==> src/rtl/diffeq_pkg.sv <==
// Shared types for the diffeq job feeder: job record, feeder state encoding, packed job width.
package diffeq_pkg;

  localparam int JOB_WIDTH = 32;
  localparam int JOB_BITS  = 5 * JOB_WIDTH;

  typedef struct packed {
    logic [JOB_WIDTH-1:0] x;
    logic [JOB_WIDTH-1:0] y;
    logic [JOB_WIDTH-1:0] u;
    logic [JOB_WIDTH-1:0] a;
    logic [JOB_WIDTH-1:0] dx;
  } job_t;

  typedef enum logic [1:0] {
    IDLE   = 2'd0,
    LAUNCH = 2'd1,
    RUN    = 2'd2,
    RETIRE = 2'd3
  } state_e;

endpackage

==> src/rtl/diffeq_job_fifo.sv <==
// DEPTH x DW register FIFO; full/empty come from extended-pointer compare so they are purely registered state.
module diffeq_job_fifo
  import diffeq_pkg::*;
#(
  parameter int DW    = JOB_BITS,
  parameter int DEPTH = 4
) (
  input  logic          clk,
  input  logic          rst_n,
  input  logic          push,
  input  logic [DW-1:0] wdata,
  input  logic          pop,
  output logic [DW-1:0] rdata,
  output logic          full,
  output logic          empty
);

  localparam int AW = $clog2(DEPTH);

  logic [AW:0]   wr_q, wr_d, rd_q, rd_d;
  logic [DW-1:0] mem_q [DEPTH];

  always_comb begin
    wr_d = wr_q;
    rd_d = rd_q;
    if (push && !full)  wr_d = wr_q + 1'b1;
    if (pop  && !empty) rd_d = rd_q + 1'b1;
  end

  always_ff @(posedge clk or negedge rst_n) begin
    if (!rst_n) begin
      wr_q <= '0;
      rd_q <= '0;
    end else begin
      wr_q <= wr_d;
      rd_q <= rd_d;
    end
  end

  // Payload storage needs no reset; only the pointers define validity.
  always_ff @(posedge clk) begin
    if (push && !full) mem_q[wr_q[AW-1:0]] <= wdata;
  end

  assign rdata = mem_q[rd_q[AW-1:0]];
  assign full  = (wr_q[AW] != rd_q[AW]) && (wr_q[AW-1:0] == rd_q[AW-1:0]);
  assign empty = (wr_q == rd_q);

endmodule

==> src/rtl/diffeq_job_feeder.sv <==
// Buffers job descriptors and launches them one at a time into the diffeq solver.
// Define DIFFEQ_FEEDER_TIMEOUT_EN to add a RUN watchdog that retires a stuck job.
//
// state  | meaning
// IDLE   | solver held in reset, waiting for a queued job
// LAUNCH | FIFO head copied to sol_* and popped, solver still in reset
// RUN    | solver running on held sol_*, waiting for sol_done
// RETIRE | solver back in reset for one cycle before the next job
module diffeq_job_feeder
  import diffeq_pkg::*;
#(
  parameter int WIDTH   = JOB_WIDTH,
  parameter int DEPTH   = 4,
  parameter int TIMEOUT = 1024
) (
  input  logic             clk,
  input  logic             reset,
  input  logic             in_valid,
  output logic             in_ready,
  input  logic [WIDTH-1:0] in_x,
  input  logic [WIDTH-1:0] in_y,
  input  logic [WIDTH-1:0] in_u,
  input  logic [WIDTH-1:0] in_a,
  input  logic [WIDTH-1:0] in_dx,
  output logic [WIDTH-1:0] sol_x,
  output logic [WIDTH-1:0] sol_y,
  output logic [WIDTH-1:0] sol_u,
  output logic [WIDTH-1:0] sol_a,
  output logic [WIDTH-1:0] sol_dx,
  output logic             sol_rst,
  input  logic             sol_done,
  output logic             busy,
  output logic [15:0]      job_count,
  output logic             overflow,
  output logic             timeout_err
);

  localparam int JW = 5 * WIDTH;

  if (DEPTH < 2 || (DEPTH & (DEPTH - 1)) != 0 || TIMEOUT < 1) begin : g_bad_cfg
    $error("diffeq_job_feeder: DEPTH must be a power of 2 >= 2 and TIMEOUT >= 1");
  end

  state_e        state_q, state_d;
  logic [JW-1:0] job_q, job_d, fifo_rdata;
  logic          sol_rst_q, sol_rst_d, busy_q, busy_d, ovf_q, ovf_d, rdy_q, rdy_d;
  logic [15:0]   cnt_q, cnt_d;
  logic          fifo_full, fifo_empty, pop;
`ifdef DIFFEQ_FEEDER_TIMEOUT_EN
  localparam int TW = $clog2(TIMEOUT + 1);
  logic [TW-1:0] tmo_q, tmo_d;
  logic          tmo_err_q, tmo_err_d;
`endif

  // rdy_q keeps in_ready low until the first edge after reset release.
  assign in_ready = rdy_q & ~fifo_full;
  assign pop      = (state_q == LAUNCH);

  diffeq_job_fifo #(.DW(JW), .DEPTH(DEPTH)) u_fifo (
    .clk   (clk),
    .rst_n (reset),
    .push  (in_valid & in_ready),
    .wdata ({in_x, in_y, in_u, in_a, in_dx}),
    .pop   (pop),
    .rdata (fifo_rdata),
    .full  (fifo_full),
    .empty (fifo_empty)
  );

  always_comb begin
    state_d   = state_q;
    job_d     = job_q;
    sol_rst_d = sol_rst_q;
    busy_d    = busy_q;
    cnt_d     = cnt_q;
    rdy_d     = 1'b1;
    ovf_d     = ovf_q | (in_valid & ~in_ready);
`ifdef DIFFEQ_FEEDER_TIMEOUT_EN
    tmo_d     = tmo_q;
    tmo_err_d = tmo_err_q;
`endif
    case (state_q)
      IDLE: begin
        if (!fifo_empty) begin
          state_d = LAUNCH;
          busy_d  = 1'b1;
        end
      end
      LAUNCH: begin
        job_d     = fifo_rdata;
        sol_rst_d = 1'b0;
        state_d   = RUN;
`ifdef DIFFEQ_FEEDER_TIMEOUT_EN
        tmo_d     = TW'(TIMEOUT - 1);
`endif
      end
      RUN: begin
        if (sol_done) begin
          cnt_d     = cnt_q + 16'd1;
          sol_rst_d = 1'b1;
          busy_d    = 1'b0;
          state_d   = RETIRE;
        end
`ifdef DIFFEQ_FEEDER_TIMEOUT_EN
        else if (tmo_q == '0) begin
          tmo_err_d = 1'b1;
          sol_rst_d = 1'b1;
          busy_d    = 1'b0;
          state_d   = RETIRE;
        end else begin
          tmo_d = tmo_q - 1'b1;
        end
`endif
      end
      RETIRE: begin
        if (!fifo_empty) begin
          state_d = LAUNCH;
          busy_d  = 1'b1;
        end else begin
          state_d = IDLE;
        end
      end
      default: state_d = IDLE;
    endcase
  end

  always_ff @(posedge clk or negedge reset) begin
    if (!reset) begin
      state_q   <= IDLE;
      job_q     <= '0;
      sol_rst_q <= 1'b1;
      busy_q    <= 1'b0;
      cnt_q     <= '0;
      ovf_q     <= 1'b0;
      rdy_q     <= 1'b0;
`ifdef DIFFEQ_FEEDER_TIMEOUT_EN
      tmo_q     <= '0;
      tmo_err_q <= 1'b0;
`endif
    end else begin
      state_q   <= state_d;
      job_q     <= job_d;
      sol_rst_q <= sol_rst_d;
      busy_q    <= busy_d;
      cnt_q     <= cnt_d;
      ovf_q     <= ovf_d;
      rdy_q     <= rdy_d;
`ifdef DIFFEQ_FEEDER_TIMEOUT_EN
      tmo_q     <= tmo_d;
      tmo_err_q <= tmo_err_d;
`endif
    end
  end

  assign sol_x     = job_q[5*WIDTH-1 -: WIDTH];
  assign sol_y     = job_q[4*WIDTH-1 -: WIDTH];
  assign sol_u     = job_q[3*WIDTH-1 -: WIDTH];
  assign sol_a     = job_q[2*WIDTH-1 -: WIDTH];
  assign sol_dx    = job_q[WIDTH-1:0];
  assign sol_rst   = sol_rst_q;
  assign busy      = busy_q;
  assign job_count = cnt_q;
  assign overflow  = ovf_q;
`ifdef DIFFEQ_FEEDER_TIMEOUT_EN
  assign timeout_err = tmo_err_q;
`else
  assign timeout_err = 1'b0;
`endif

endmodule

==> config.mk <==
export PLATFORM = ihp-sg13g2
export DESIGN_NAME = diffeq_job_feeder
export DESIGN_NICKNAME = d
export VERILOG_FILES = /design/src/rtl/diffeq_pkg.sv /design/src/rtl/diffeq_job_fifo.sv /design/src/rtl/diffeq_job_feeder.sv
export SDC_FILE = /design/constraint.sdc
export NUM_CORES = 1
export LEC_CHECK = 0
export ABC_CLOCK_PERIOD_IN_PS = 3250
export BUFFER_PORTS_ARGS = -buffer_cell sg13g2_buf_2
export CAP_MARGIN = 20
export CORE_ASPECT_RATIO = 0.6
export CORE_MARGIN = 20
export CORE_UTILIZATION = 60
export CTS_CLUSTER_SIZE = 7
export DETAILED_ROUTE_END_ITERATION = 10
export GPL_TIMING_DRIVEN = 0
export PLACE_DENSITY = 0.9
export SLEW_MARGIN = 20
export SYNTH_ARGS = -nofsm -noshare
export SYNTH_HDL_FRONTEND = slang
export SYNTH_HIERARCHICAL = 1
export SYNTH_SLANG_ARGS = --single-unit
==> constraint.sdc <==
create_clock -name clk -period 3.25 [get_ports clk]
set_clock_uncertainty 0.15 [all_clocks]
set_input_delay 0.975 -clock clk [delete_from_list [all_inputs] [get_ports clk]]
set_output_delay 0.975 -clock clk [all_outputs]
set_load 0.1 [all_outputs]
# Word-level counts from Yosys, hierarchy flattened
# Memory sizes are Yosys's and may differ from the RTL's. A register that Yosys moved wholly into a read port is not among the register bits.
# Index checks and enable logic that the tools add are counted.
dict set report classes {
  n_addsub 3
  eq_ne 9
  mux 11
  bitwise 6
  n_reduce_logical 14
}
# op n
set ops {}
lappend ops {{adder 16 x 1 -> 16 bit (second input constant)} 1}
lappend ops {{one-hot mux 2 bit (4 select lines)} 1}
lappend ops {{adder 3 x 1 -> 3 bit (second input constant)} 2}
lappend ops {{two-way mux 1 bit} 6}
lappend ops {{!= test 2 bit (second input constant)} 3}
lappend ops {{AND reduction 2 bit} 3}
lappend ops {{equality test 2 bit (second input constant)} 2}
lappend ops {{two-way mux 2 bit} 2}
lappend ops {{one-hot mux 1 bit (2 select lines)} 2}
lappend ops {{nonzero test 2 bit} 2}
lappend ops {{AND 1 bit} 3}
lappend ops {{equality test 3 bit} 1}
lappend ops {{logical AND 1 bit} 3}
lappend ops {{logical NOT 1 bit} 3}
lappend ops {{AND reduction 3 bit} 1}
lappend ops {{equality test 2 x 1 -> 1 bit (second input constant)} 1}
lappend ops {{equality test 2 bit} 1}
lappend ops {{logical NOT 2 bit} 1}
lappend ops {{inverter 1 bit} 2}
lappend ops {{OR reduction 2 bit} 1}
lappend ops {{!= test 1 bit} 1}
lappend ops {{OR 1 bit} 1}
dict set report totals {
  reg_bits 28
  ram_bits 640
  input_bits 164
  output_inout_bits 181
  word_cells 52
  mem_count 1
}
# memory depth word_bits rd rd_ports_with_merged_regs write_ports line
set memory_table {}
lappend memory_table {u_fifo.mem_q 4 160 1 1 1 diffeq_job_fifo.sv:21} ;# logic [DW-1:0] mem_q [DEPTH];

# Depth between registers and ports, before layout
# Gate-level depths: netlist (run 1).
dict set report depth {
  depth_word 8
  depth_mapped 12
  ltp_nobuf 9
}

# Hierarchy
# Netlist (run 1), hierarchy kept.
# module instances cells_each area_each_um2 seq_area_each_um2
set by_module_without_submodules {}
lappend by_module_without_submodules {diffeq_job_fifo 1 1592 53180.1 31646.8}
lappend by_module_without_submodules {diffeq_job_feeder 1 425 12664.5 8916.0}

# Least setup slack after synthesis (run 1)
# Ideal clock, no wire load.
dict set report synth_path {
  kind {register -> register}
  startpoint {reg u_fifo.rd_q[0]}
  endpoint {mem u_fifo/mem_q[1][0] in the netlist's numbering}
  setup_time_ns 0.123
  arrival_time_ns 2.090
  path_slack_ns 0.887
  stages_incl_launch_ff 13
  synth_period_minus_slack_ns 2.363
  path_cell_list {dfrbpq_1 buf_1 xnor2_1 nand2_1 nor2_1 nor2b_1 and2_1 and2_1 o21ai_1 nor2_2 buf_16 buf_16 mux2_2}
}
dict set report synth_via {
  elab_chain_cells 8
  word_cells_on_any_way 9
}
# item line
set synth_lines {}
lappend synth_lines {{from (decl)} diffeq_job_fifo.sv:20} ;# logic [AW:0] wr_q, wr_d, rd_q, rd_d;
lappend synth_lines {{from (signal assigned)} diffeq_job_fifo.sv:36} ;# rd_q <= rd_d;
lappend synth_lines {{equality test 2 bit} diffeq_job_fifo.sv:46} ;# assign full = (wr_q[AW] != rd_q[AW]) && (wr_q[AW-1:0] == rd_q[AW-1:0]);
lappend synth_lines {{logical AND 1 bit} diffeq_job_fifo.sv:46}
lappend synth_lines {{named net fifo_full} diffeq_job_feeder.sv:48} ;# logic fifo_full, fifo_empty, pop;
lappend synth_lines {{inverter 1 bit} diffeq_job_feeder.sv:56} ;# assign in_ready = rdy_q & ~fifo_full;
lappend synth_lines {{AND 1 bit} diffeq_job_feeder.sv:56}
lappend synth_lines {{named net in_ready} diffeq_job_feeder.sv:19} ;# output logic in_ready,
lappend synth_lines {{AND 1 bit} diffeq_job_feeder.sv:62} ;# .push (in_valid & in_ready),
lappend synth_lines {{logical AND 1 bit} diffeq_job_fifo.sv:42} ;# if (push && !full) mem_q[wr_q[AW-1:0]] <= wdata;
lappend synth_lines {{two-way mux 1 bit} diffeq_job_fifo.sv:42}
lappend synth_lines {{two-way mux 1 bit (implied by the code)} diffeq_job_fifo.sv:42}
lappend synth_lines {{to (decl)} diffeq_job_fifo.sv:21}
# The timed path passes the listed nets, and every way through them passes these cells.

# Final worst setup path (run 1)
dict set report layout_path {
  startpoint {reg u_fifo.rd_q[0]}
  endpoint {mem u_fifo/mem_q[3][98] in the netlist's numbering}
}
dict set report layout_via {
  elab_chain_cells 8
  word_cells_on_any_way 9
}
# item line
set layout_lines {}
lappend layout_lines {{equality test 2 bit *} diffeq_job_fifo.sv:46}
lappend layout_lines {{logical AND 1 bit *} diffeq_job_fifo.sv:46}
lappend layout_lines {{named net fifo_full} diffeq_job_feeder.sv:48}
lappend layout_lines {{inverter 1 bit} diffeq_job_feeder.sv:56}
lappend layout_lines {{AND 1 bit} diffeq_job_feeder.sv:56}
lappend layout_lines {{AND 1 bit} diffeq_job_feeder.sv:62}
lappend layout_lines {{logical AND 1 bit *} diffeq_job_fifo.sv:42}
lappend layout_lines {{two-way mux 1 bit *} diffeq_job_fifo.sv:42}
lappend layout_lines {{two-way mux 1 bit (implied by the code) *} diffeq_job_fifo.sv:42}
# Mark *: on every way through the listed nets, which the timed path passes. The rest lies on a longest branch.

==> results of run 1 <==
==> power groups by stage <==
stage          combinational (mW)  clock [mW]  sequential (mW)
6_report                     14.5        11.4             22.6
5_1_grt                      15.2        11.8             22.9
4_1_cts                      14.6        11.4             22.6
3_5_place_dp                 14.3           0             22.6
3_3_place_gp                 13.7           0             22.3
2_1_floorplan                8.20           0             25.2
==> final cells by class <==
cell class | count | share of cell area, %
Tie cell | 642 | 5.63
Multi-Input combinational cell | 1043 | 26.4
Clock buffer | 178 | 9.76
Buffer | 136 | 4.12
Inverter | 7 | 0.0460
Sequential cell | 828 | 49.0
Timing Repair Buffer | 493 | 5.08
==> critical path: stages, from the launching register on <==
cell,delay (ns)
sg13g2_dfrbpq_1,0.16
sg13g2_buf_1,0.18
sg13g2_xnor2_1,0.13
sg13g2_nand2_1,0.08
sg13g2_nor2_1,0.04
sg13g2_nor2b_1,0.22
sg13g2_and2_1,0.17
sg13g2_and2_1,0.11
sg13g2_and3_1,0.12
sg13g2_buf_2,0.10
sg13g2_buf_8,0.08
sg13g2_buf_1,0.44
sg13g2_buf_8,0.20
sg13g2_buf_1,0.29
sg13g2_mux2_1,0.25
==> sequential cells by signal (all words and copies together), names as in the netlist <==
signal	count
u_fifo/mem_q	640
job_q	160
job_count	16
u_fifo/rd_q	3
u_fifo/wr_q	3
state_q	2
busy	1
overflow	1
rdy_q	1
sol_rst	1
==> layer usage <==
layer | wire [µm] | track usage, % | vias to the layer above
Metal5 | 7 | 0 | -
Metal4 | 2500 | 0.217 | 2
Metal3 | 57400 | 19.3 | 319
Metal2 | 75800 | 31.0 | 10300
Metal1 | - | - | 10300
==> cells in the final DEF (no fill, tap or decap), types with 4 or more instances in the layout <==
cell / netlist / final
sg13g2_inv_1: 7 / 7
sg13g2_nand2_1: 11 / 11
sg13g2_buf_16: 54 / 232
sg13g2_nand3_1: 7 / 7
sg13g2_o21ai_1: 7 / 7
sg13g2_nor2b_1: 6 / 6
sg13g2_mux4_1: 160 / 160
sg13g2_mux2_2: 160 / 160
sg13g2_dfrbpq_1: 828 / 828
sg13g2_tiehi: 2 / 641
sg13g2_buf_2: 36 / 379
sg13g2_buf_8: 17 / 17
sg13g2_xor2_1: 5 / 5
sg13g2_mux2_1: 640 / 640
sg13g2_nor2_1: 4 / 4
sg13g2_xnor2_1: 19 / 19
sg13g2_buf_1: 26 / 176
==> logic make-up (layout without fill, tap and decap cells) <==
| family | Yosys count | after routing | synth area share [%] |
|---|---|---|---|
| compound gates | 10 | 10 | 0.154 |
| xor+xnor | 24 | 24 | 0.529 |
| buf+inv | 143 | 814 | 5.24 |
| flops | 828 | 828 | 61.6 |
| mux | 960 | 960 | 31.7 |
| other cells | 3 | 642 | 0.0331 |
| simple gates | 49 | 49 | 0.700 |
==> path summary, 6_finish.rpt <==
path | to | slack (ns) | depth (start not counted)
worst max-delay path | u_fifo/mem_q[3][98] | 0.38 | 14
worst min-delay path | overflow | 0.14 | 1
worst max register to register | u_fifo/mem_q[3][98] | 0.38 | 14
worst min register to register | overflow | 0.14 | 1
max in group asynchronous | job_q[40] | 0.86 | 6
min in group asynchronous | job_q[138] | 1.08 | 3
==> Yosys cell counts (6+ instances only) <==
cell type / instances
sg13g2_inv_1: 7
sg13g2_dfrbpq_1: 828
sg13g2_mux2_1: 640
sg13g2_nand2_1: 11
sg13g2_nand3_1: 7
sg13g2_mux4_1: 160
sg13g2_buf_2: 36
sg13g2_xnor2_1: 19
sg13g2_mux2_2: 160
sg13g2_buf_8: 17
sg13g2_buf_16: 54
sg13g2_nor2b_1: 6
sg13g2_buf_1: 26
sg13g2_o21ai_1: 7
==> metrics by stage <==
step	setup slack (ns)	util, %	power, mW	hold WS (ns)	area [µm²]
after floorplan	0.887	-	33.4	0.114	70500
after CTS	0.377	76.5	48.6	0.137	82800
final	0.381	76.5	48.6	0.136	82800
after global placement	-0.952	68.0	36.0	0.115	73600
after detailed placement	0.170	69.0	36.9	0.127	74700
after global routing	0.192	76.5	50.0	0.148	82800
==> summary.log, run 1 <==
qor: status.run_status finished with violations
qor: status.violated_checks fanout limit
qor: die.io_count 345
qor: critical_path.crit_path_start_kind flop
qor: critical_path.category_of_the_worst_setup_path_capture_point flop
qor: route.drt_first_pass_iters 5
qor: synth.netlist_area_before_placement 65800 µm²
qor: sta.final-hold-violation-count 0
qor: die.initial_core_util 60.9%
qor: route.drt_iter0_drcs 1132
qor: synth.synth_sequential_area_ratio 61.6%
qor: grt.grt_remaining_overflow 0
qor: critical_path.required 3.36 ns
qor: sta.grt_setup_unrepaired no
qor: route.route.antenna.remaining_nets 0
qor: sta.achievable_frequency 0.349 GHz
qor: power.power-per-cell-area 587 nW/µm²
qor: layout.number_of_antenna_diodes 0
qor: synth.synth_top_area_share 61.6%
qor: sta.max-slew-margin-rel 77.3%
qor: synth.synth-seq-cells 828
qor: grt.grt_antenna_before_repair 0
qor: power.max_rail_drop_vdd 13.0 mV
qor: die.fp.coreArea 108000 µm²
qor: clock_tree.clock_tree_from_tritoncts done
qor: die.fp.dieArea 139000 µm²
qor: route.route.detailed.vias_per_inst 6.29
qor: placement.io_buffers 343
qor: route.via_count 20900
qor: synth.postSynthCellCount 2017
qor: placement.cell_count_after_placement 3149
qor: sta.period_needed 2.87 ns
qor: clock_tree.cts_hold_repair.buffers 0
qor: critical_path.crit-reg2reg-launch u_fifo/rd_q[0]
qor: clock_tree.cts_made_buffers 168
qor: placement.hpwlAfterDp 98800 µm
qor: sta.fanout_violations 1
qor: sta.timing_max_transition_violations_final 0
qor: worst_hold_path.type_of_the_most_critical_hold_path flop to flop
qor: die.die_w 468 µm
qor: die.die_height 297 µm
qor: clock_tree.cts_root_buffer sg13g2_buf_16
qor: layout.fillerInstances 3611
qor: flow_run.maxCapViolCount 0
qor: sta.fin_crit_sh 88.3%
qor: die.tapcells 0
qor: power.total_switching_power 12.7 mW
qor: critical_path.critPathMaxFanout 8
qor: critical_path.setup.worst_path.class flop to flop
qor: clock_tree.postCtsSetupRepairBufs 0
qor: synth.synthFlopType sg13g2_dfrbpq_1
qor: route.wl_per_cell 40.8 µm
qor: grt.grt_pass1_wl 198000 µm
qor: grt.pin_count_of_the_biggest_net_entering_global_routing 17
qor: clock_tree.worst_setup_hold_path_clk_slew 0.02 ns
qor: synth.synth-warning-count 4
qor: sta.setup_total_negative_slack 0 ns
qor: synth.synth.largest_area_cell sg13g2_dfrbpq_1
qor: layout.post_route_cells_drive_above_1_share 23.9%
qor: grt.number_of_global_route_vias_before_repair 23100
qor: sta.finalSetupViolations 0
qor: route.drc 0
qor: synth.yosysUniqueCellTypes 33
qor: clock_tree.cts.sink_count 828
qor: layout.instances_no_fill 3327
qor: power.power.share.switching 26.1%
qor: sta.tightestPinTransition 0.569 ns
qor: power.internal_power 35.9 mW
qor: critical_path.cp.arrival 2.98 ns
qor: placement.final_weighted_congestion_of_routability_driven_global_placement 0.496
qor: layout.multi_input_area 21800 µm²
qor: grt.grt_usage 12.4%
qor: synth.synthTopCellsByArea sg13g2_dfrbpq_1 (62%), sg13g2_mux2_1 (18%), sg13g2_mux4_1 (9.3%)
qor: synth.syn_area_per_cell 32.6 µm²
qor: worst_hold_path.min_from overflow
qor: clock_tree.cts_repair_resize_count 0
qor: layout.layout.nets 3483
qor: clock_tree.clock_path_buffers 4
qor: power.power.leakage 2430 nW
qor: route.routed_wirelength 136000 µm
qor: clock_tree.clock_tree.htree_level_count 5
qor: layout.syn2layout_area_growth 25.7%
qor: power.pwr-share-clk 23.5%
qor: layout.regArea 40600 µm²
qor: clock_tree.clk-insertion-delay-late 0.39 ns
qor: power.seq_power_share 46.6%
qor: power.combPwrFrac 29.9%
qor: die.rows 67
qor: critical_path.crit_path_start u_fifo/rd_q[0]
No activity file was read; power rests on OpenSTA's default activity.
==> inputs of run 2 (changes only) <==
--- a/config.mk
+++ b/config.mk
@@ -5,16 +5,16 @@
 export SDC_FILE = /design/constraint.sdc
 export NUM_CORES = 1
 export LEC_CHECK = 0
-export ABC_CLOCK_PERIOD_IN_PS = 3250
+export ABC_CLOCK_PERIOD_IN_PS = 2500
 export BUFFER_PORTS_ARGS = -buffer_cell sg13g2_buf_2
 export CAP_MARGIN = 20
 export CORE_ASPECT_RATIO = 0.6
 export CORE_MARGIN = 20
-export CORE_UTILIZATION = 60
+export CORE_UTILIZATION = 53
 export CTS_CLUSTER_SIZE = 7
 export DETAILED_ROUTE_END_ITERATION = 10
 export GPL_TIMING_DRIVEN = 0
-export PLACE_DENSITY = 0.9
+export PLACE_DENSITY = 0.84
 export SLEW_MARGIN = 20
 export SYNTH_ARGS = -nofsm -noshare
 export SYNTH_HDL_FRONTEND = slang
==> constraint.sdc (replaced) <==
create_clock -name clk -period 2.5 [get_ports clk]
set_clock_uncertainty 0.15 [all_clocks]
set_input_delay 0.75 -clock clk [delete_from_list [all_inputs] [get_ports clk]]
set_output_delay 0.75 -clock clk [all_outputs]
set_load 0.1 [all_outputs]
==> summary.log, run 2 (synthesis results as in run 1) <==
qor: critical_path.path_buf_inv 2
qor: layout.number_of_antenna_diodes 0
qor: critical_path.crit_path_cell_trace buf_1 > xnor2_1 > nand2_1 > nor2_1 > nor2b_1 > buf_2
qor: power.power-per-cell-area 760 nW/µm²
qor: clock_tree.clock_path_buffers 4
qor: die.tapcells 0
qor: clock_tree.clk-insertion-delay-late 0.39 ns
qor: sta.timing_max_transition_violations_final 0
qor: critical_path.cp.arrival 1.39 ns
qor: clock_tree.clock_tree.htree_level_count 5
qor: critical_path.required 1.60 ns
qor: power.max_rail_drop_vdd 8.12 mV
qor: grt.pin_count_of_the_biggest_net_entering_global_routing 17
qor: layout.post-route-cell-area 82900 µm²
qor: critical_path.cp_slowest_stage_delay 0.27 ns
qor: sta.fin_crit_sh 91.6%
qor: die.io_count 345
qor: critical_path.category_of_the_worst_setup_path_capture_point output pin
qor: clock_tree.clock_tree_from_tritoncts done
qor: placement.placed_cell_area 74700 µm²
qor: grt.number_of_global_route_vias_before_repair 23100
qor: layout.instances_no_fill 3329
qor: route.wl_metal4 1100 µm
qor: route.drc 0
qor: die.die_w 495 µm
qor: route.route.antenna.remaining_nets 0
qor: sta.max-slew-margin-rel 79.3%
qor: grt.grt_usage 11.1%
qor: layout.layout.nets 3485
qor: status.violated_checks fanout limit
qor: placement.hpwlAfterDp 103000 µm
qor: clock_tree.postCtsSetupRepairBufs 0
qor: status.run_status finished with violations
qor: critical_path.crit_family buffers and inverters
qor: critical_path.critPathMaxFanout 8
qor: die.fp.coreArea 122000 µm²
qor: sta.finalSetupViolations 0
qor: die.initial_core_util 54.0%
qor: grt.grt_pass1_wl 197000 µm
qor: clock_tree.cts_root_buffer sg13g2_buf_16
qor: route.via_count 20400
qor: die.rows 71
qor: clock_tree.cts_made_buffers 168
qor: layout.max_ffs_per_register 640
qor: route.route.detailed.vias_per_inst 6.12
qor: sta.fanout_violations 1
qor: critical_path.crit_path_top_delay_cell sg13g2_buf_2
qor: placement.final_weighted_congestion_of_routability_driven_global_placement 0.493
qor: route.metal3WireLength 59500 µm
qor: sta.period_needed 2.29 ns
qor: sta.final-hold-violation-count 0
qor: clock_tree.worst_setup_hold_path_clk_slew 0.02 ns
qor: die.die_height 313 µm
qor: power.power.leakage 3290 nW
qor: route.wl_per_cell 40.5 µm
qor: route.drt_iter0_drcs 908
qor: layout.final_util 67.9%
qor: sta.tightestPinTransition 0.519 ns
qor: layout.syn2layout_area_growth 25.8%
qor: layout.mostFrequentLayoutCells sg13g2_dfrbpq_1 (828), sg13g2_tiehi (641), sg13g2_mux2_1 (640), sg13g2_buf_2 (419), sg13g2_buf_16 (232)
qor: placement.cell_count_after_placement 3151
qor: critical_path.setup.worst_path.class flop to output pin
qor: sta.grt_setup_unrepaired yes
qor: clock_tree.cts_hold_repair.buffers 0
qor: clock_tree.cts.sink_count 828
qor: layout.layout_commonest_cell sg13g2_dfrbpq_1
qor: sta.setup_total_negative_slack 0 ns
qor: grt.grt_antenna_before_repair 0
qor: sta.achievable_frequency 0.437 GHz
qor: route.wl_metal2 74300 µm
qor: route.routed_wirelength 135000 µm
qor: layout.post_route_cells_drive_above_1_share 25.1%
qor: flow_run.maxCapViolCount 0
qor: die.fp.dieArea 155000 µm²
qor: grt.grt_remaining_overflow 0
qor: placement.io_buffers 343
qor: power.total_power 63.0 mW
qor: worst_hold_path.type_of_the_most_critical_hold_path flop to flop
qor: critical_path.crit_path_start_kind flop
qor: route.drt_first_pass_iters 4
## run 2: cell count changes in the layout (fill, tap and decap cells not counted)
cell	change
sg13g2_buf_2	+40
sg13g2_buf_4	+1
sg13g2_buf_1	-39
## run 2: worst reg2reg max path, stage by stage (launching register included)
cell and delay (ns):
sg13g2_dfrbpq_1 0.16, sg13g2_buf_1 0.21, sg13g2_xnor2_1 0.14, sg13g2_nand2_1 0.07, sg13g2_nor2_1 0.04, sg13g2_nor2b_1 0.10, sg13g2_and2_1 0.13, sg13g2_and2_1 0.11
sg13g2_o21ai_1 0.09, sg13g2_nor2_2 0.21, sg13g2_buf_16 0.16, sg13g2_buf_16 0.09, sg13g2_buf_1 0.25, sg13g2_mux2_2 0.25
## run 2: through the flow
stage	setup slack (ns)	hold WS (ns)
after floorplan	0.137	0.114
after global placement	-1.60	0.119
after detailed placement	-0.324	0.124
after CTS	0.00455	0.132
after global routing	-0.0183	0.150
final	0.211	0.131
## run 2: metal layers
metal   track usage (%)  share of wire [%]
Metal2             27.1                 55
Metal4           0.0268               0.81
Metal3             18.0                 44
Metal5                0             0.0082
## run 2: final timing paths
check / start / endpoint / slack, ns / cells past startpoint
worst max register to register: u_fifo/rd_q[0] / u_fifo/mem_q[1][129] / 0.21 / 13
worst min-delay path: job_count[15] / job_count[15] / 0.13 / 1
min in group asynchronous: reset / state_q[1] / 1.00 / 3
worst min register to register: job_count[15] / job_count[15] / 0.13 / 1
max in group asynchronous: reset / job_count[8] / 0.58 / 5
worst max-delay path: u_fifo/rd_q[0] / in_ready / 0.21 / 6
## run 2: final cells by class
type	instances	area (µm²)
Multi-Input combinational cell	1043	21800
Inverter	7	38.1
Timing Repair Buffer	495	4290
Tie cell	642	4660
Sequential cell	828	40600
Buffer	136	3410
Clock buffer	178	8070
Fill cell	4727	39100
## run 2: power by group
| part | switching, mW | internal [mW] | total [mW] |
|---|---|---|---|
| clock | 4.48 | 10.3 | 14.8 |
| combinational | 9.43 | 9.35 | 18.8 |
| sequential | 2.45 | 26.9 | 29.4 |
## run 2: what timing repair did
item                                    in CTS  in global routing
endpoints found under the setup margin      56                254
resized for setup                            6                 36
endpoints found under the hold margin        0                  0
gates cloned                                 0                  0
==> inputs of run 3 (changes only) <==
--- a/config.mk
+++ b/config.mk
@@ -14,6 +14,7 @@
 export CTS_CLUSTER_SIZE = 7
 export DETAILED_ROUTE_END_ITERATION = 10
 export GPL_TIMING_DRIVEN = 0
+export MAX_ROUTING_LAYER = Metal4
 export PLACE_DENSITY = 0.84
 export SLEW_MARGIN = 20
 export SYNTH_ARGS = -nofsm -noshare
==> summary.log, run 3 (synthesis results as in run 1) <==
qor: sta.achievable_frequency 0.435 GHz
qor: sta.grt_setup_unrepaired yes
qor: grt.grt_pass1_wl 198000 µm
qor: clock_tree.cts_hold_repair.buffers 0
qor: critical_path.crit-reg2reg-launch u_fifo/rd_q[0]
qor: die.die_height 313 µm
qor: status.run_status finished with violations
qor: clock_tree.clock_path_buffers 4
qor: worst_hold_path.hold_path_end job_count[15]
qor: layout.syn2layout_area_growth 25.8%
qor: route.via_count 20400
qor: sta.timing_max_transition_violations_final 0
qor: sta.finalSetupViolations 0
qor: sta.setup_total_negative_slack 0 ns
qor: critical_path.cp.arrival 2.42 ns
qor: power.combPwrFrac 29.8%
qor: layout.number_of_antenna_diodes 0
qor: layout.fillerInstances 4726
qor: worst_hold_path.min_from job_count[15]
qor: die.die_w 495 µm
qor: power.pwr-share-clk 23.5%
qor: power.total_power 63.0 mW
qor: critical_path.required 2.62 ns
qor: critical_path.category_of_the_worst_setup_path_capture_point flop
qor: route.drc 0
qor: clock_tree.clock_tree_from_tritoncts done
qor: grt.number_of_global_route_vias_before_repair 23200
qor: power.max_rail_drop_vdd 8.11 mV
qor: route.routed_wirelength 135000 µm
qor: sta.finalWorstSetupSlack 0.201 ns
qor: route.drt_first_pass_iters 4
qor: placement.io_buffers 343
qor: placement.hpwlAfterDp 103000 µm
qor: grt.grt_usage 15.3%
qor: flow_run.maxCapViolCount 0
qor: grt.grt_antenna_before_repair 0
qor: power.seq_power_share 46.7%
qor: clock_tree.cts_root_buffer sg13g2_buf_16
qor: sta.final-hold-violation-count 0
qor: critical_path.r2r_setup_slack 0.20 ns
qor: placement.final_weighted_congestion_of_routability_driven_global_placement 0.608
qor: layout.layout_commonest_cell sg13g2_dfrbpq_1
qor: route.route.antenna.remaining_nets 0
qor: critical_path.crit_path_start_kind flop
qor: die.rows 71
qor: die.initial_core_util 54.0%
qor: critical_path.critPathMaxFanout 8
qor: critical_path.setup.worst_path.class flop to flop
qor: layout.max_ffs_per_register 640
qor: route.drt_iter0_drcs 908
qor: placement.pre_cts_ws -0.324 ns
qor: die.fp.dieArea 155000 µm²
qor: sta.fin_crit_sh 91.9%
qor: route.wl_per_cell 40.6 µm
qor: layout.layout.nets 3485
qor: power.internal_power 46.6 mW
qor: grt.grt_remaining_overflow 0
qor: sta.hold-worst-slack 0.124 ns
qor: clock_tree.worst_setup_hold_path_clk_slew 0.02 ns
qor: route.route.detailed.vias_per_inst 6.12
qor: power.power-per-cell-area 760 nW/µm²
qor: critical_path.timing.reg2reg.worst_path_depth 13
qor: critical_path.reg2reg_end u_fifo/mem_q[2][35]
qor: power.power.share.switching 26.0%
qor: grt.pin_count_of_the_biggest_net_entering_global_routing 17
qor: die.fp.coreArea 122000 µm²
qor: clock_tree.clock_tree.htree_level_count 5
qor: worst_hold_path.hold_path_stages 1
qor: clock_tree.clk-insertion-delay-late 0.39 ns
qor: layout.mostFrequentLayoutCells sg13g2_dfrbpq_1 (828), sg13g2_tiehi (641), sg13g2_mux2_1 (640), sg13g2_buf_2 (415), sg13g2_buf_16 (232)
qor: clock_tree.cts.sink_count 828
qor: status.violated_checks fanout limit
qor: layout.post_route_cells_drive_above_1_share 25.0%
qor: sta.fanout_violations 1
qor: power.total_switching_power 16.4 mW
qor: die.io_count 345
qor: power.power.leakage 3290 nW
qor: worst_hold_path.type_of_the_most_critical_hold_path flop to flop
qor: sta.period_needed 2.30 ns
qor: sta.tightestPinTransition 0.510 ns
qor: die.tapcells 0
qor: clock_tree.cts_made_buffers 168
qor: sta.max-slew-margin-rel 79.7%
[run 3: cell count changes in the layout (fill, tap and decap cells not counted)]
cell / before / now
sg13g2_buf_1: 137 / 141
sg13g2_buf_2: 419 / 415
[run 3: area by class of cell]
cell class / instances / area [µm²] / share of cell area, %
Sequential cell: 828 / 40600 / 49.0
Buffer: 136 / 3410 / 4.12
Inverter: 7 / 38.1 / 0.0460
Timing Repair Buffer: 495 / 4290 / 5.18
Tie cell: 642 / 4660 / 5.62
Multi-Input combinational cell: 1043 / 21800 / 26.3
Clock buffer: 178 / 8070 / 9.75
[run 3: power groups by stage]
stage | Clock (mW) | Combinational [mW] | Sequential, mW
floorplan | 0 | 10.7 | 32.7
global placement | 0 | 17.9 | 29.0
detailed placement | 0 | 18.7 | 29.4
CTS | 14.8 | 18.9 | 29.4
global route | 15.4 | 19.7 | 29.8
finish | 14.8 | 18.8 | 29.4
[run 3: worst max-delay path: stages, from the launching register on]
cell             delay [ns]
sg13g2_dfrbpq_1        0.16
sg13g2_buf_1           0.20
sg13g2_xnor2_1         0.14
sg13g2_nand2_1         0.07
sg13g2_nor2_1          0.04
sg13g2_nor2b_1         0.10
sg13g2_and2_1          0.14
sg13g2_nor2b_1         0.14
sg13g2_nand2_1         0.09
sg13g2_a21oi_2         0.18
sg13g2_buf_16          0.16
sg13g2_buf_16          0.09
sg13g2_buf_1           0.27
sg13g2_mux2_1          0.24
[run 3: routing by layer]
layer   up-vias  routed length [µm]  global-route usage, %
Metal5        -                   0                      -
Metal4        0                1600                 0.0268
Metal3      230               59600                   18.0
Metal2     9823               73900                   27.1
Metal1    10300                   -                      -
[run 3: how the worst max path moves through the flow]
stage | from | endpoint | slack (ns) | cells after the start
global route | u_fifo/rd_q[0] | in_ready | -0.004 | 6
floorplan | u_fifo/rd_q[0] | u_fifo/mem_q[1][0] | 0.14 | 12
finish | u_fifo/rd_q[0] | u_fifo/mem_q[2][35] | 0.20 | 13
detailed placement | in_valid | u_fifo/mem_q[3][154] | -0.32 | 10
CTS | u_fifo/rd_q[0] | u_fifo/mem_q[3][134] | 0.005 | 14
global placement | reset | job_q[37] | -1.60 | 1
[run 3: repair_timing]
action / in CTS / in global routing
pin swaps: 0 / 0
resized for setup: 6 / 32
cloned: 0 / 0
endpoints found under the setup margin: 56 / 224
setup buffers: 0 / 0
[run 3: stage by stage]
stage,utilization (%),area (µm²),instances
after detailed placement,61.2,74700,3151
after global routing,67.9,82800,3329
after CTS,67.9,82800,3329
after floorplan,-,70500,2656
after global placement,60.3,73600,2999
final,67.9,82800,3329
